### src/rtl/id_ex_stage.sv
// Decode-to-execute pipeline register with operand forwarding, load-use bubbles and flush.
// One-cycle latency; in_ready drops on downstream stall or load-use hazard, rises on flush.
module id_ex_stage #(
  parameter int DATA_W    = 32,
  parameter int REG_AW    = 5,
  parameter int OPC_W     = 6,
  parameter int LOAD_OPC  = 13,
  parameter int STORE_OPC = 14,
  parameter int BEQ_OPC   = 15,
  parameter int BLT_OPC   = 19,
  parameter int CNT_W     = 16
) (
  input  logic              clk,
  input  logic              rst_n,
  input  logic              in_valid,
  output logic              in_ready,
  input  logic [OPC_W-1:0]  in_opcode,
  input  logic [REG_AW-1:0] in_rs_addr,
  input  logic [REG_AW-1:0] in_rt_addr,
  input  logic [REG_AW-1:0] in_rd_addr,
  input  logic [DATA_W-1:0] in_rs_data,
  input  logic [DATA_W-1:0] in_rt_data,
  input  logic [DATA_W-1:0] in_imm,
  input  logic              in_use_imm,
  input  logic              in_reg_write,
  input  logic              flush,
  input  logic              exm_valid,
  input  logic              exm_reg_write,
  input  logic              exm_is_load,
  input  logic [REG_AW-1:0] exm_rd_addr,
  input  logic [DATA_W-1:0] exm_result,
  input  logic              wb_valid,
  input  logic              wb_reg_write,
  input  logic [REG_AW-1:0] wb_rd_addr,
  input  logic [DATA_W-1:0] wb_data,
  output logic              ex_valid,
  input  logic              ex_ready,
  output logic [OPC_W-1:0]  ex_opcode,
  output logic [DATA_W-1:0] ex_operand1,
  output logic [DATA_W-1:0] ex_operand2,
  output logic [DATA_W-1:0] ex_store_data,
  output logic [REG_AW-1:0] ex_rd_addr,
  output logic              ex_reg_write,
  output logic              ex_is_load,
  output logic              ex_is_branch,
  output logic [CNT_W-1:0]  stall_count
);

  logic              r_valid;
  logic [OPC_W-1:0]  r_opcode;
  logic [DATA_W-1:0] r_op1;
  logic [DATA_W-1:0] r_op2;
  logic [DATA_W-1:0] r_store;
  logic [REG_AW-1:0] r_rd;
  logic              r_reg_write;
  logic              r_is_load;
  logic              r_is_branch;
  logic [CNT_W-1:0]  r_stall_cnt;

  logic              w_rt_used;
  logic              w_hazard;
  logic              w_slot_free;
  logic              w_accept;
  logic [DATA_W-1:0] w_fwd_rs;
  logic [DATA_W-1:0] w_fwd_rt;

  // A load in exm has no result yet, so it is never a forwarding source.
  function automatic logic [DATA_W-1:0] fwd(input logic [REG_AW-1:0] addr,
                                            input logic [DATA_W-1:0] rf);
    if (addr == '0)
      fwd = '0;
    else if (exm_valid && exm_reg_write && !exm_is_load && exm_rd_addr == addr)
      fwd = exm_result;
    else if (wb_valid && wb_reg_write && wb_rd_addr == addr)
      fwd = wb_data;
    else
      fwd = rf;
  endfunction

  assign w_rt_used   = !in_use_imm || (in_opcode == OPC_W'(STORE_OPC));
  assign w_hazard    = in_valid && exm_valid && exm_is_load && exm_reg_write &&
                       (exm_rd_addr != '0) &&
                       ((exm_rd_addr == in_rs_addr) || (w_rt_used && exm_rd_addr == in_rt_addr));
  assign w_slot_free = !r_valid || ex_ready;
  assign in_ready    = flush || (w_slot_free && !w_hazard);
  assign w_accept    = in_valid && in_ready && !flush;
  assign w_fwd_rs    = fwd(in_rs_addr, in_rs_data);
  assign w_fwd_rt    = fwd(in_rt_addr, in_rt_data);

  always_ff @(posedge clk) begin
    if (!rst_n) begin
      r_valid     <= 1'b0;
      r_opcode    <= '0;
      r_op1       <= '0;
      r_op2       <= '0;
      r_store     <= '0;
      r_rd        <= '0;
      r_reg_write <= 1'b0;
      r_is_load   <= 1'b0;
      r_is_branch <= 1'b0;
      r_stall_cnt <= '0;
    end else begin
      if (flush) begin
        r_valid <= 1'b0;
      end else if (w_accept) begin
        r_valid     <= 1'b1;
        r_opcode    <= in_opcode;
        r_op1       <= w_fwd_rs;
        r_op2       <= in_use_imm ? in_imm : w_fwd_rt;
        r_store     <= w_fwd_rt;
        r_rd        <= in_rd_addr;
        r_reg_write <= in_reg_write;
        r_is_load   <= (in_opcode == OPC_W'(LOAD_OPC));
        r_is_branch <= (in_opcode == OPC_W'(BEQ_OPC)) || (in_opcode == OPC_W'(BLT_OPC));
      end else if (w_slot_free) begin
        r_valid <= 1'b0;
      end
      if (w_hazard && !flush && r_stall_cnt != '1)
        r_stall_cnt <= r_stall_cnt + 1'b1;
    end
  end

  assign ex_valid      = r_valid;
  assign ex_opcode     = r_opcode;
  assign ex_operand1   = r_op1;
  assign ex_operand2   = r_op2;
  assign ex_store_data = r_store;
  assign ex_rd_addr    = r_rd;
  assign ex_reg_write  = r_reg_write;
  assign ex_is_load    = r_is_load;
  assign ex_is_branch  = r_is_branch;
  assign stall_count   = r_stall_cnt;

endmodule
### config.mk
export PLATFORM = ihp-sg13g2
export DESIGN_NAME = id_ex_stage
export DESIGN_NICKNAME = d
export VERILOG_FILES = /design/src/rtl/id_ex_stage.sv
export SDC_FILE = /design/constraint.sdc
export NUM_CORES = 1
export LEC_CHECK = 0
export BUFFER_PORTS_ARGS = -buffer_cell sg13g2_buf_2
export CAP_MARGIN = 40
export CORE_MARGIN = 20
export CORE_UTILIZATION = 53
export CTS_BUF_LIST = sg13g2_buf_8
export DETAILED_ROUTE_END_ITERATION = 10
export PLACE_DENSITY = 0.84
export SETUP_SLACK_MARGIN = 0.15
export SLEW_MARGIN = 20
export SYNTH_ARGS = -nofsm -noshare
export SYNTH_HDL_FRONTEND = slang
export SYNTH_SLANG_ARGS = --single-unit
### constraint.sdc
create_clock -name clk -period 1.7 [get_ports clk]
set_input_delay 0.17 -clock clk [delete_from_list [all_inputs] [get_ports clk]]
set_output_delay 0.17 -clock clk [all_outputs]
set_load 0.01 [all_outputs]
==> results.tsv, run 1 <==
stage	metric	value	unit
floorplan	Die Wd	206	microns
layout	Syn-to-layout area delta	34.7	%
power	Sequential Power Share	51.6	%
synthesis	synth cell count leaders	162 x o21ai_1, 127 x dfrbpq_1, 114 x a21oi_1, 69 x nand3_1, 69 x nand3b_1	
critical_path	reg-to-reg critical path startpoint	stall_count[0]	
synthesis	Cell Area, Synth	14600	sq um
synthesis	Syn Inst Count	936	
power	power share of the combinational group	10.9	%
sta	Worst Max-Slew Pin Slew	458	ps
clock_network	CTS Buf Count	49	
run_status	failing checks	max-fanout violations	
synthesis	post-synthesis compound-gate area fraction	19.9	%
grt	first-pass GRT wire length	62700	microns
detailed_routing	initial DRC count	656	
detailed_routing	DRT Pass-1 Iters	5	
sta	Hold Violations, Final	0	
clock_network	CTS clock-pin slew for the worst setup and hold paths	20	ps
synthesis	Synth Register Bits	127	
grt	vias in the first global route	8751	
sta	TNS Setup	0	ps
critical_path	most frequent cell on the critical path	buf_2	
critical_path	Setup crit start	in_opcode[4]	
floorplan	# IOs	331	
critical_path	Worst Setup End Kind	output pin	
floorplan	die area	42500	sq um
clock_network	CTS Sinks	127	
layout	Final #Nets	1698	
critical_path	Crit path required time	1530	ps
run_status	status	finished with violations	
synthesis	Synth top area share	42.6	%
power	maximum VDD drop	0.00585	V
clock_network	Root Driver	buf_8	
clock_network	H-tree levels	5	
grt	largest net degree at the start of global routing	17	
synthesis	largest family of logic cells by synthesized area	compound AO/OA/AOI/OAI gates	
sta	Fin Clk Skew	7.38	ps
power	Pwr per Cell Area	420	nW/um^2
power	Sw Share	18.7	%
sta	unrepaired setup endpoints after global routing	true	
detailed_routing	Post-Route WL	43600	microns
synthesis	Seq/Total Area, Yosys	42.6	%
power	Clk pwr share	37.5	%
floorplan	core box area	26900	sq um
detailed_routing	vias per cell	5.96	
critical_path	critical path class	in2out	
detailed_routing	Post-DRT Antenna Nets	0	
synthesis	most common cell in the synthesized netlist	o21ai_1	
sta	f_max	0.678	GHz
grt	GRT Residual Overflow	0	
min_path	Min-Delay Path Class	in2reg	
detailed_routing	Routed WL per cell	29.2	microns
critical_path	CP max stage delay	230	ps
floorplan	starting density of the core	54.3	%
critical_path	Critical Path AT	1300	ps
synthesis	post-synthesis xor/xnor area fraction	1.99	%
sta	fin crit share	86.7	%
critical_path	worst path cell trace	buf_2, nand3b_1, or4_1, a221oi_1, a22oi_1, buf_1, a21o_1, buf_2	
min_path	worst hold start	in_rd_addr[4]	
critical_path	Worst Path Max Fanout	5	
synthesis	average size of a mapped cell	15.6	sq um
critical_path	type of origin of the critical path	input pin	
power	Lkg Pwr	583	nW
critical_path	Crit-path slowest cell	or4_1	
synthesis	post-synthesis mux area share	5.84	%
place	I/O Buffers	330	
detailed_routing	routed wl Metal4	2580	microns
sta	Final Critical Period	1470	ps
synthesis	top cell type by total area after synthesis	dfrbpq_1	
synthesis	Warnings, synthesis	1	
layout	share of cells above drive strength 1	28.0	%
power	Pint	6.73	mW
detailed_routing	wl on Metal2	22300	microns
sta	max-fanout violation count	1	
detailed_routing	DRC Markers	0	
sta	Setup violations, final	0	
power	Net Switching	1.55	mW
synthesis	area share of and/or/nand/nor cells after synthesis	19.4	%
grt	initial antenna violation count	0	
floorplan	row cnt	43	
clock_network	CTS tree	built	
floorplan	Tapcell Cnt	0	
place	routability congestion estimate	0.585	
clock_network	hold_buf cts	0	
sta	worst relative slew slack	81.7	%
floorplan	Die Y	206	microns
sta	Slew Limit Fails	0	
detailed_routing	DR WL Metal3	18800	microns
synthesis	ys flop type	dfrbpq_1	
layout	utilization after layout	73.1	%
layout	Layout Cells excl Fill	1494	
layout	fill count	1292	
clock_network	worst skew pair latency	300	ps
clock_network	maximum clock path buffer count	3	
layout	Diodes inserted	0	
run	Max Cap Viol	0	
synthesis	Distinct cells, synth	29	
place	post-DP HPWL	36300	microns
place	Placed Cells	1441	
detailed_routing	via count	8903	
synthesis	largest cells by area after synthesis	dfrbpq_1 43%, o21ai_1 10%, a21oi_1 7.1%	
grt	gr usage total	13.3	%
==> layout make-up <==
| type | instances | area, sq um | share of cell area, % |
|---|---|---|---|
| clock inverter | 1 | 5.44 | 0.0276 |
| sequential | 127 | 6220 | 31.6 |
| tie | 127 | 922 | 4.68 |
| multi-input combinational | 672 | 6890 | 35.0 |
| clock buffer | 49 | 1160 | 5.87 |
| timing repair buffer | 477 | 4270 | 21.7 |
| inverter | 41 | 223 | 1.13 |
==> cell families after synthesis <==
logic type	after synthesis
buffers and inverters	136
XOR/XNOR	20
other	1
flip-flops	127
AO/OA/AOI/OAI	313
AND/OR/NAND/NOR	292
multiplexers	47
==> flip-flops by register name (all words and copies together), names as in the netlist <==
name and cells:
ex_rd_addr 5, ex_valid 1, ex_is_load 1, ex_operand2 32, ex_is_branch 1, stall_count 16, ex_reg_write 1, ex_store_data 32
ex_opcode 6, ex_operand1 32
==> metrics by stage <==
stage | power [mW] | area [sq um] | hold slack, ps | setup slack, ps
2_1_floorplan | 4.77 | 15500 | 276 | 395
3_3_place_gp | 5.16 | 18500 | 283 | 73.1
3_5_place_dp | 5.18 | 18500 | 286 | -17.2
4_1_cts | 8.27 | 19700 | 24.7 | 152
5_1_grt | 8.52 | 19700 | 18.3 | 129
6_report | 8.28 | 19700 | 44.5 | 226
==> worst paths after layout <==
check	endpoint	slack, ps	depth (start not counted)
hold / removal	ex_rd_addr[4]	40	3
hold reg to reg	ex_store_data[15]	290	2
setup reg to reg	stall_count[12]	340	6
setup / recovery	in_ready	230	8
==> worst max-delay path, delay by kind of cell <==
| family | cells | cell delay (ps) |
|---|---|---|
| buf+inv | 3 | 310 |
| compound gates | 3 | 490 |
| simple gates | 2 | 350 |
==> repair_timing <==
action | in CTS | in global routing
setup buffers | 0 | 3
pin swaps | 1 | 1
resized for setup | 0 | 1
endpoints found under the setup margin | 1 | 2
==> metal layers <==
| metal | GRT usage [%] | part of all wire (%) |
|---|---|---|
| Metal2 | 34.0 | 51 |
| Metal3 | 20.4 | 43 |
| Metal4 | 0.285 | 5.9 |
| Metal5 | 0 | 0.014 |
==> power groups by stage <==
stage          sequential, mW  clock (mW)  combinational [mW]
2_1_floorplan            4.32           0               0.455
3_3_place_gp             4.29           0               0.860
3_5_place_dp             4.30           0               0.877
4_1_cts                  4.27        3.12               0.884
5_1_grt                  4.28        3.26               0.977
6_report                 4.27        3.10               0.901
==> placed cells by master (no fill, tap or decap) <==
cell	n
nor3_1	17
or2_1	3
nand2_1	27
a221oi_1	2
a21o_1	1
nor2b_2	1
nor2_1	50
mux2_1	47
nor4_1	5
xnor2_1	9
and2_1	16
tiehi	127
buf_8	55
nand3b_1	69
nand2b_1	16
buf_1	109
nor2b_1	2
nand3_1	69
a22oi_1	34
o21ai_1	162
inv_1	42
xor2_1	11
buf_2	353
and4_1	5
buf_4	9
or4_1	4
nand4_1	8
a21oi_1	114
dfrbpq_1	127
(Power assumes the default switching activity.)
==> run 2: changes to the inputs <==
==> constraint.sdc (replaced) <==
create_clock -name clk -period 1.4 [get_ports clk]
set_input_delay 0.14 -clock clk [delete_from_list [all_inputs] [get_ports clk]]
set_output_delay 0.14 -clock clk [all_outputs]
set_load 0.01 [all_outputs]
==> results.tsv, run 2 (synthesized netlist as in run 1, its figures left out) <==
stage	metric	value	unit
clock_network	CTS tree	built	
sta	max-fanout violation count	1	
power	Pwr per Cell Area	461	nW/um^2
detailed_routing	Routed WL per cell	34.9	microns
sta	Worst Max-Slew Pin Slew	245	ps
layout	utilization after layout	85.8	%
clock_network	CTS Sinks	127	
run	Max Cap Viol	0	
clock_network	H-tree levels	5	
grt	gr usage total	14.8	%
layout	commonest cells after routing, fill and taps aside	353 x buf_2, 162 x o21ai_1, 136 x buf_1	
sta	Final Critical Period	1540	ps
grt	GR Layer Usage Metal4	1.12	%
layout	fill count	857	
sta	f_max	0.651	GHz
sta	final worst slack	-136	ps
layout	share of cells above drive strength 1	33.5	%
floorplan	row cnt	43	
floorplan	Die Y	206	microns
critical_path	Crit-path slowest cell	nand2_1	
place	post-DP HPWL	37400	microns
clock_network	Root Driver	buf_8	
grt	vias in the first global route	9395	
detailed_routing	initial DRC count	1115	
layout	commonest non-fill, non-tap cell in the layout	buf_2	
sta	Hold Violations, Final	0	
place	routability congestion estimate	0.571	
critical_path	Worst Path Max Fanout	2	
floorplan	Tapcell Cnt	0	
min_path	Min-Delay Path Class	in2reg	
floorplan	die area	42500	sq um
grt	initial antenna violation count	0	
floorplan	# IOs	331	
critical_path	CP max stage delay	120	ps
grt	grt Metal3 use	21.5	%
layout	register area	6230	sq um
critical_path	worst path cell trace	buf_16, nand3b_1, buf_1, buf_1, buf_1, buf_1, buf_1, buf_1, buf_1, buf_1, buf_1, buf_1, buf_1, buf_1, buf_1, buf_1, buf_2, nor2_1, nand2_1, a21oi_2	
detailed_routing	Post-Route WL	56500	microns
grt	Metal2 Usage GRT	38.9	%
detailed_routing	vias per cell	6.62	
sta	Hold WS	20.9	ps
power	Pwr Total	10.6	mW
layout	Diodes inserted	0	
detailed_routing	DRC Markers	0	
grt	first-pass GRT wire length	70200	microns
critical_path	Critical Path AT	1710	ps
floorplan	starting density of the core	54.3	%
run_status	failing checks	max-fanout violations, negative setup slack	
sta	fin crit share	110	%
power	maximum VDD drop	0.0136	V
sta	Setup violations, final	12	
clock_network	CTS clock-pin slew for the worst setup and hold paths	30	ps
critical_path	most frequent cell on the critical path	buf_1	
critical_path	critical path class	in2reg	
clock_network	worst skew pair latency	310	ps
detailed_routing	DRT Pass-1 Iters	5	
clock_network	maximum clock path buffer count	3	
sta	Slew Limit Fails	0	
grt	largest net degree at the start of global routing	17	
detailed_routing	via count	10700	
critical_path	Worst Setup End Kind	flop	
clock_network	CTS Buf Count	49	
floorplan	Die Wd	206	microns
run_status	status	finished with violations	
place	I/O Buffers	330	
detailed_routing	Post-DRT Antenna Nets	0	
critical_path	Crit path required time	1580	ps
layout	Syn-to-layout area delta	58.1	%
power	Lkg Pwr	496	nW
sta	Fin Clk Skew	7.51	ps
grt	GRT Max-Usage Layer	Metal2	
sta	worst relative slew slack	90.2	%
sta	unrepaired setup endpoints after global routing	true	
grt	GRT Residual Overflow	0	
critical_path	type of origin of the critical path	input pin	
floorplan	core box area	26900	sq um
layout	multi-input logic area	7070	sq um
layout	Final #Nets	1822	
[run 2: cell types whose count changed in the layout (fill, tap and decap cells not counted), sizes merged]
cell,delta
dlygate4sd3,+4
buf,+120
[run 2: layout make-up]
type | count | area share, %
Clock buffer | 49 | 5.00
Multi-Input combinational cell | 672 | 30.6
Clock inverter | 1 | 0.0236
Timing Repair Buffer | 601 | 32.5
Tie cell | 127 | 3.99
Inverter | 41 | 0.966
Sequential cell | 127 | 26.9
[run 2: where the power goes]
part | switching [mW] | internal, mW
registers | 0.0739 | 5.12
clock network | 1.33 | 2.56
logic | 0.754 | 0.803
[run 2: worst paths after layout]
path                                         from           endpoint  slack [ps]  depth (start not counted)
worst max-delay path                 in_opcode[4]         ex_is_load        -140                         20
worst min-delay path                in_rd_addr[0]      ex_rd_addr[0]          20                          3
worst max register to register           ex_valid    ex_operand1[30]         -30                          9
worst min register to register  ex_store_data[16]  ex_store_data[16]         290                          2
[run 2: worst max-delay path: cells and delay by family]
kind                   cells  cell delay, ps
AOI/OAI and AO/OA          1             110
buffers and inverters     16            1170
and+or+nand+nor            3             310
[run 2: per-stage QoR]
stage          setup TNS, ps  cell area (sq um)  cells  setup slack [ps]
6_report                -380              23100   1618              -136
5_1_grt                -3320              23100   1618              -173
4_1_cts                -6.81              21700   1581             -6.81
3_5_place_dp          -19010              19600   1510              -358
3_3_place_gp           -9980              19600   1507              -141
2_1_floorplan              0              15500   1062               137
[run 2: timing repair]
item,CTS,global route
endpoints found under the hold margin,4,0
gates resized for setup,74,98
setup buffers,18,37
pin swaps,53,44
hold buffers,4,0
gates cloned,0,0
endpoints found under the setup margin,100,125
[run 2: layer usage]
layer,wire [microns],vias up
Metal5,300,-
Metal4,7950,30
Metal3,21600,1042
Metal2,26700,4947
Metal1,-,4698
==> run 3: changes to the inputs <==
--- a/config.mk
+++ b/config.mk
@@ -5,10 +5,11 @@
 export SDC_FILE = /design/constraint.sdc
 export NUM_CORES = 1
 export LEC_CHECK = 0
+export ABC_AREA = 1
 export BUFFER_PORTS_ARGS = -buffer_cell sg13g2_buf_2
 export CAP_MARGIN = 40
 export CORE_MARGIN = 20
-export CORE_UTILIZATION = 53
+export CORE_UTILIZATION = 52
 export CTS_BUF_LIST = sg13g2_buf_8
 export DETAILED_ROUTE_END_ITERATION = 10
 export PLACE_DENSITY = 0.84
==> results.tsv, run 3 <==
stage	metric	value	unit
min_path	Worst Hold Depth	3	
layout	Final #Nets	1955	
sta	unrepaired setup endpoints after global routing	true	
min_path	worst hold start	in_rd_addr[1]	
sta	Worst Max-Slew Pin Slew	300	ps
clock_network	worst skew pair latency	310	ps
synthesis	synth cell count leaders	293 x nand2_1, 181 x a21oi_1, 127 x dfrbpq_1, 81 x o21ai_1, 79 x buf_1	
layout	commonest cells after routing, fill and taps aside	348 x buf_2, 226 x nand2_1, 136 x buf_1	
critical_path	R2R setup slack	-590	ps
place	I/O Buffers	330	
power	Lkg Pwr	434	nW
floorplan	Tapcell Cnt	0	
detailed_routing	Post-DRT Antenna Nets	0	
grt	GR Layer Usage Metal4	1.72	%
layout	multi-input logic area	7750	sq um
floorplan	starting density of the core	54.2	%
sta	Fin Clk Skew	6.02	ps
grt	gr usage total	15.1	%
grt	GRT Max-Usage Layer	Metal2	
floorplan	# IOs	331	
floorplan	Die Wd	205	microns
critical_path	critical path class	reg2reg	
grt	vias in the first global route	9776	
sta	Hold Violations, Final	0	
critical_path	reg-to-reg critical path startpoint	stall_count[1]	
layout	Diodes inserted	0	
power	Pwr per Cell Area	455	nW/um^2
min_path	Hold EP	ex_rd_addr[1]	
layout	register area	6230	sq um
critical_path	Worst Path Max Fanout	3	
place	Placed Cells	1655	
floorplan	row cnt	42	
grt	largest net degree at the start of global routing	17	
synthesis	top cell type by total area after synthesis	dfrbpq_1	
synthesis	ys flop type	dfrbpq_1	
clock_network	CTS Sinks	127	
critical_path	Critical Path AT	2160	ps
sta	Setup violations, final	81	
floorplan	Die Y	205	microns
sta	f_max	0.504	GHz
run	Max Cap Viol	0	
detailed_routing	vias per cell	6.76	
clock_network	hold_buf cts	0	
synthesis	Distinct cells, synth	25	
sta	worst relative slew slack	88.0	%
clock_network	H-tree levels	5	
grt	Metal2 Usage GRT	37.0	%
synthesis	largest cells by area after synthesis	dfrbpq_1 44%, nand2_1 15%, a21oi_1 12%	
clock_network	CTS tree	built	
clock_network	Root Driver	buf_8	
synthesis	average size of a mapped cell	13.2	sq um
clock_network	CTS Buf Count	49	
layout	fill count	609	
critical_path	reg2reg end	stall_count[15]	
detailed_routing	Routed WL per cell	37.2	microns
run_status	status	finished with violations	
synthesis	Syn Inst Count	1073	
layout	commonest non-fill, non-tap cell in the layout	buf_2	
clock_network	maximum clock path buffer count	3	
grt	first-pass GRT wire length	70800	microns
detailed_routing	via count	11800	
detailed_routing	initial DRC count	1425	
layout	Syn-to-layout area delta	69.3	%
synthesis	Synth top area share	44.1	%
critical_path	type of origin of the critical path	flop	
sta	fin crit share	142	%
layout	share of cells above drive strength 1	41.6	%
layout	Layout Cells excl Fill	1752	
detailed_routing	DRC Markers	0	
floorplan	die area	41900	sq um
grt	GRT Residual Overflow	0	
place	dpl ws	-262	ps
synthesis	most common cell in the synthesized netlist	nand2_1	
synthesis	Cell Area, Synth	14100	sq um
clock_network	CTS clock-pin slew for the worst setup and hold paths	30	ps
detailed_routing	DRT Pass-1 Iters	5	
place	routability congestion estimate	0.635	
detailed_routing	Post-Route WL	65100	microns
synthesis	Synth Register Bits	127	
grt	grt Metal3 use	23.2	%
sta	Final Critical Period	1990	ps
synthesis	Seq/Total Area, Yosys	44.1	%
critical_path	Crit path required time	1580	ps
grt	initial antenna violation count	0	
critical_path	Worst Setup End Kind	flop	
synthesis	Warnings, synthesis	1	
floorplan	core box area	26100	sq um
run_status	failing checks	max-fanout violations, negative setup slack	
place	post-DP HPWL	37700	microns
critical_path	worst reg2reg path depth	14	
sta	max-fanout violation count	1	
sta	Slew Limit Fails	0	
sta	final worst slack	-585	ps
min_path	Min-Delay Path Class	in2reg	
power	maximum VDD drop	0.00530	V
sta	TNS Setup	-10010	ps
-- run 3: cells by family after synthesis --
family	Yosys count	share of synthesized area (%)
and+or+nand+nor	501	28.6
AOI/OAI and AO/OA	267	17.4
buffers and inverters	154	7.56
DFF	127	44.1
xor gates and xnor gates	23	2.37
other	1	0.0514
-- run 3: layer usage --
layer / up-vias / wire (microns)
Metal5: - / 302
Metal3: 1316 / 25500
Metal2: 5616 / 28700
Metal1: 4871 / -
Metal4: 42 / 10700
-- run 3: power by group --
part | total [mW] | internal (mW) | switching, mW
clock | 4.00 | 2.56 | 1.44
sequential | 5.24 | 5.14 | 0.0938
combinational | 1.63 | 0.777 | 0.852
-- run 3: critical path: stages, from the launching register on --
cell	delay, ps
dfrbpq_2	200
nand2_2	70
nor3_2	150
nand4_1	160
buf_2	130
nor3_2	130
nand4_1	210
nor3_2	130
buf_1	120
buf_2	90
buf_2	70
buf_2	80
buf_8	70
nand3_1	110
a21oi_1	120
-- run 3: area by class of cell --
class	instances	share of cell area (%)
Clock inverter	2	0.0456
Sequential cell	127	26.0
Timing Repair Buffer	587	31.1
Multi-Input combinational cell	791	32.4
Clock buffer	49	4.84
Inverter	69	1.70
Tie cell	127	3.86
-- run 3: worst max-delay path by stage --
stage / end / start / slack, ps
final: stall_count[15] / stall_count[1] / -590
after global routing: stall_count[15] / stall_count[1] / -660
after CTS: stall_count[15] / stall_count[1] / -200
after detailed placement: ex_operand1[11] / in_opcode[2] / -260
after global placement: ex_operand2[3] / in_opcode[2] / -180
after floorplan: stall_count[10] / stall_count[0] / -220
-- run 3: timing repair --
item,in CTS,in global routing
endpoints found under the setup margin,95,126
setup buffers,21,25
pin swaps,13,94
resized for setup,43,310
-- run 3: stage by stage --
| step | area, sq um | utilization [%] | power, mW | hold WS, ps |
|---|---|---|---|---|
| floorplan | 15100 | - | 5.72 | 250 |
| global placement | 19600 | 75.1 | 6.30 | 274 |
| detailed placement | 19600 | 75.1 | 6.33 | 277 |
| CTS | 21200 | 81.2 | 10.2 | 22.7 |
| global route | 23900 | 91.7 | 11.0 | 31.6 |
| finish | 23900 | 91.7 | 10.9 | 51.9 |
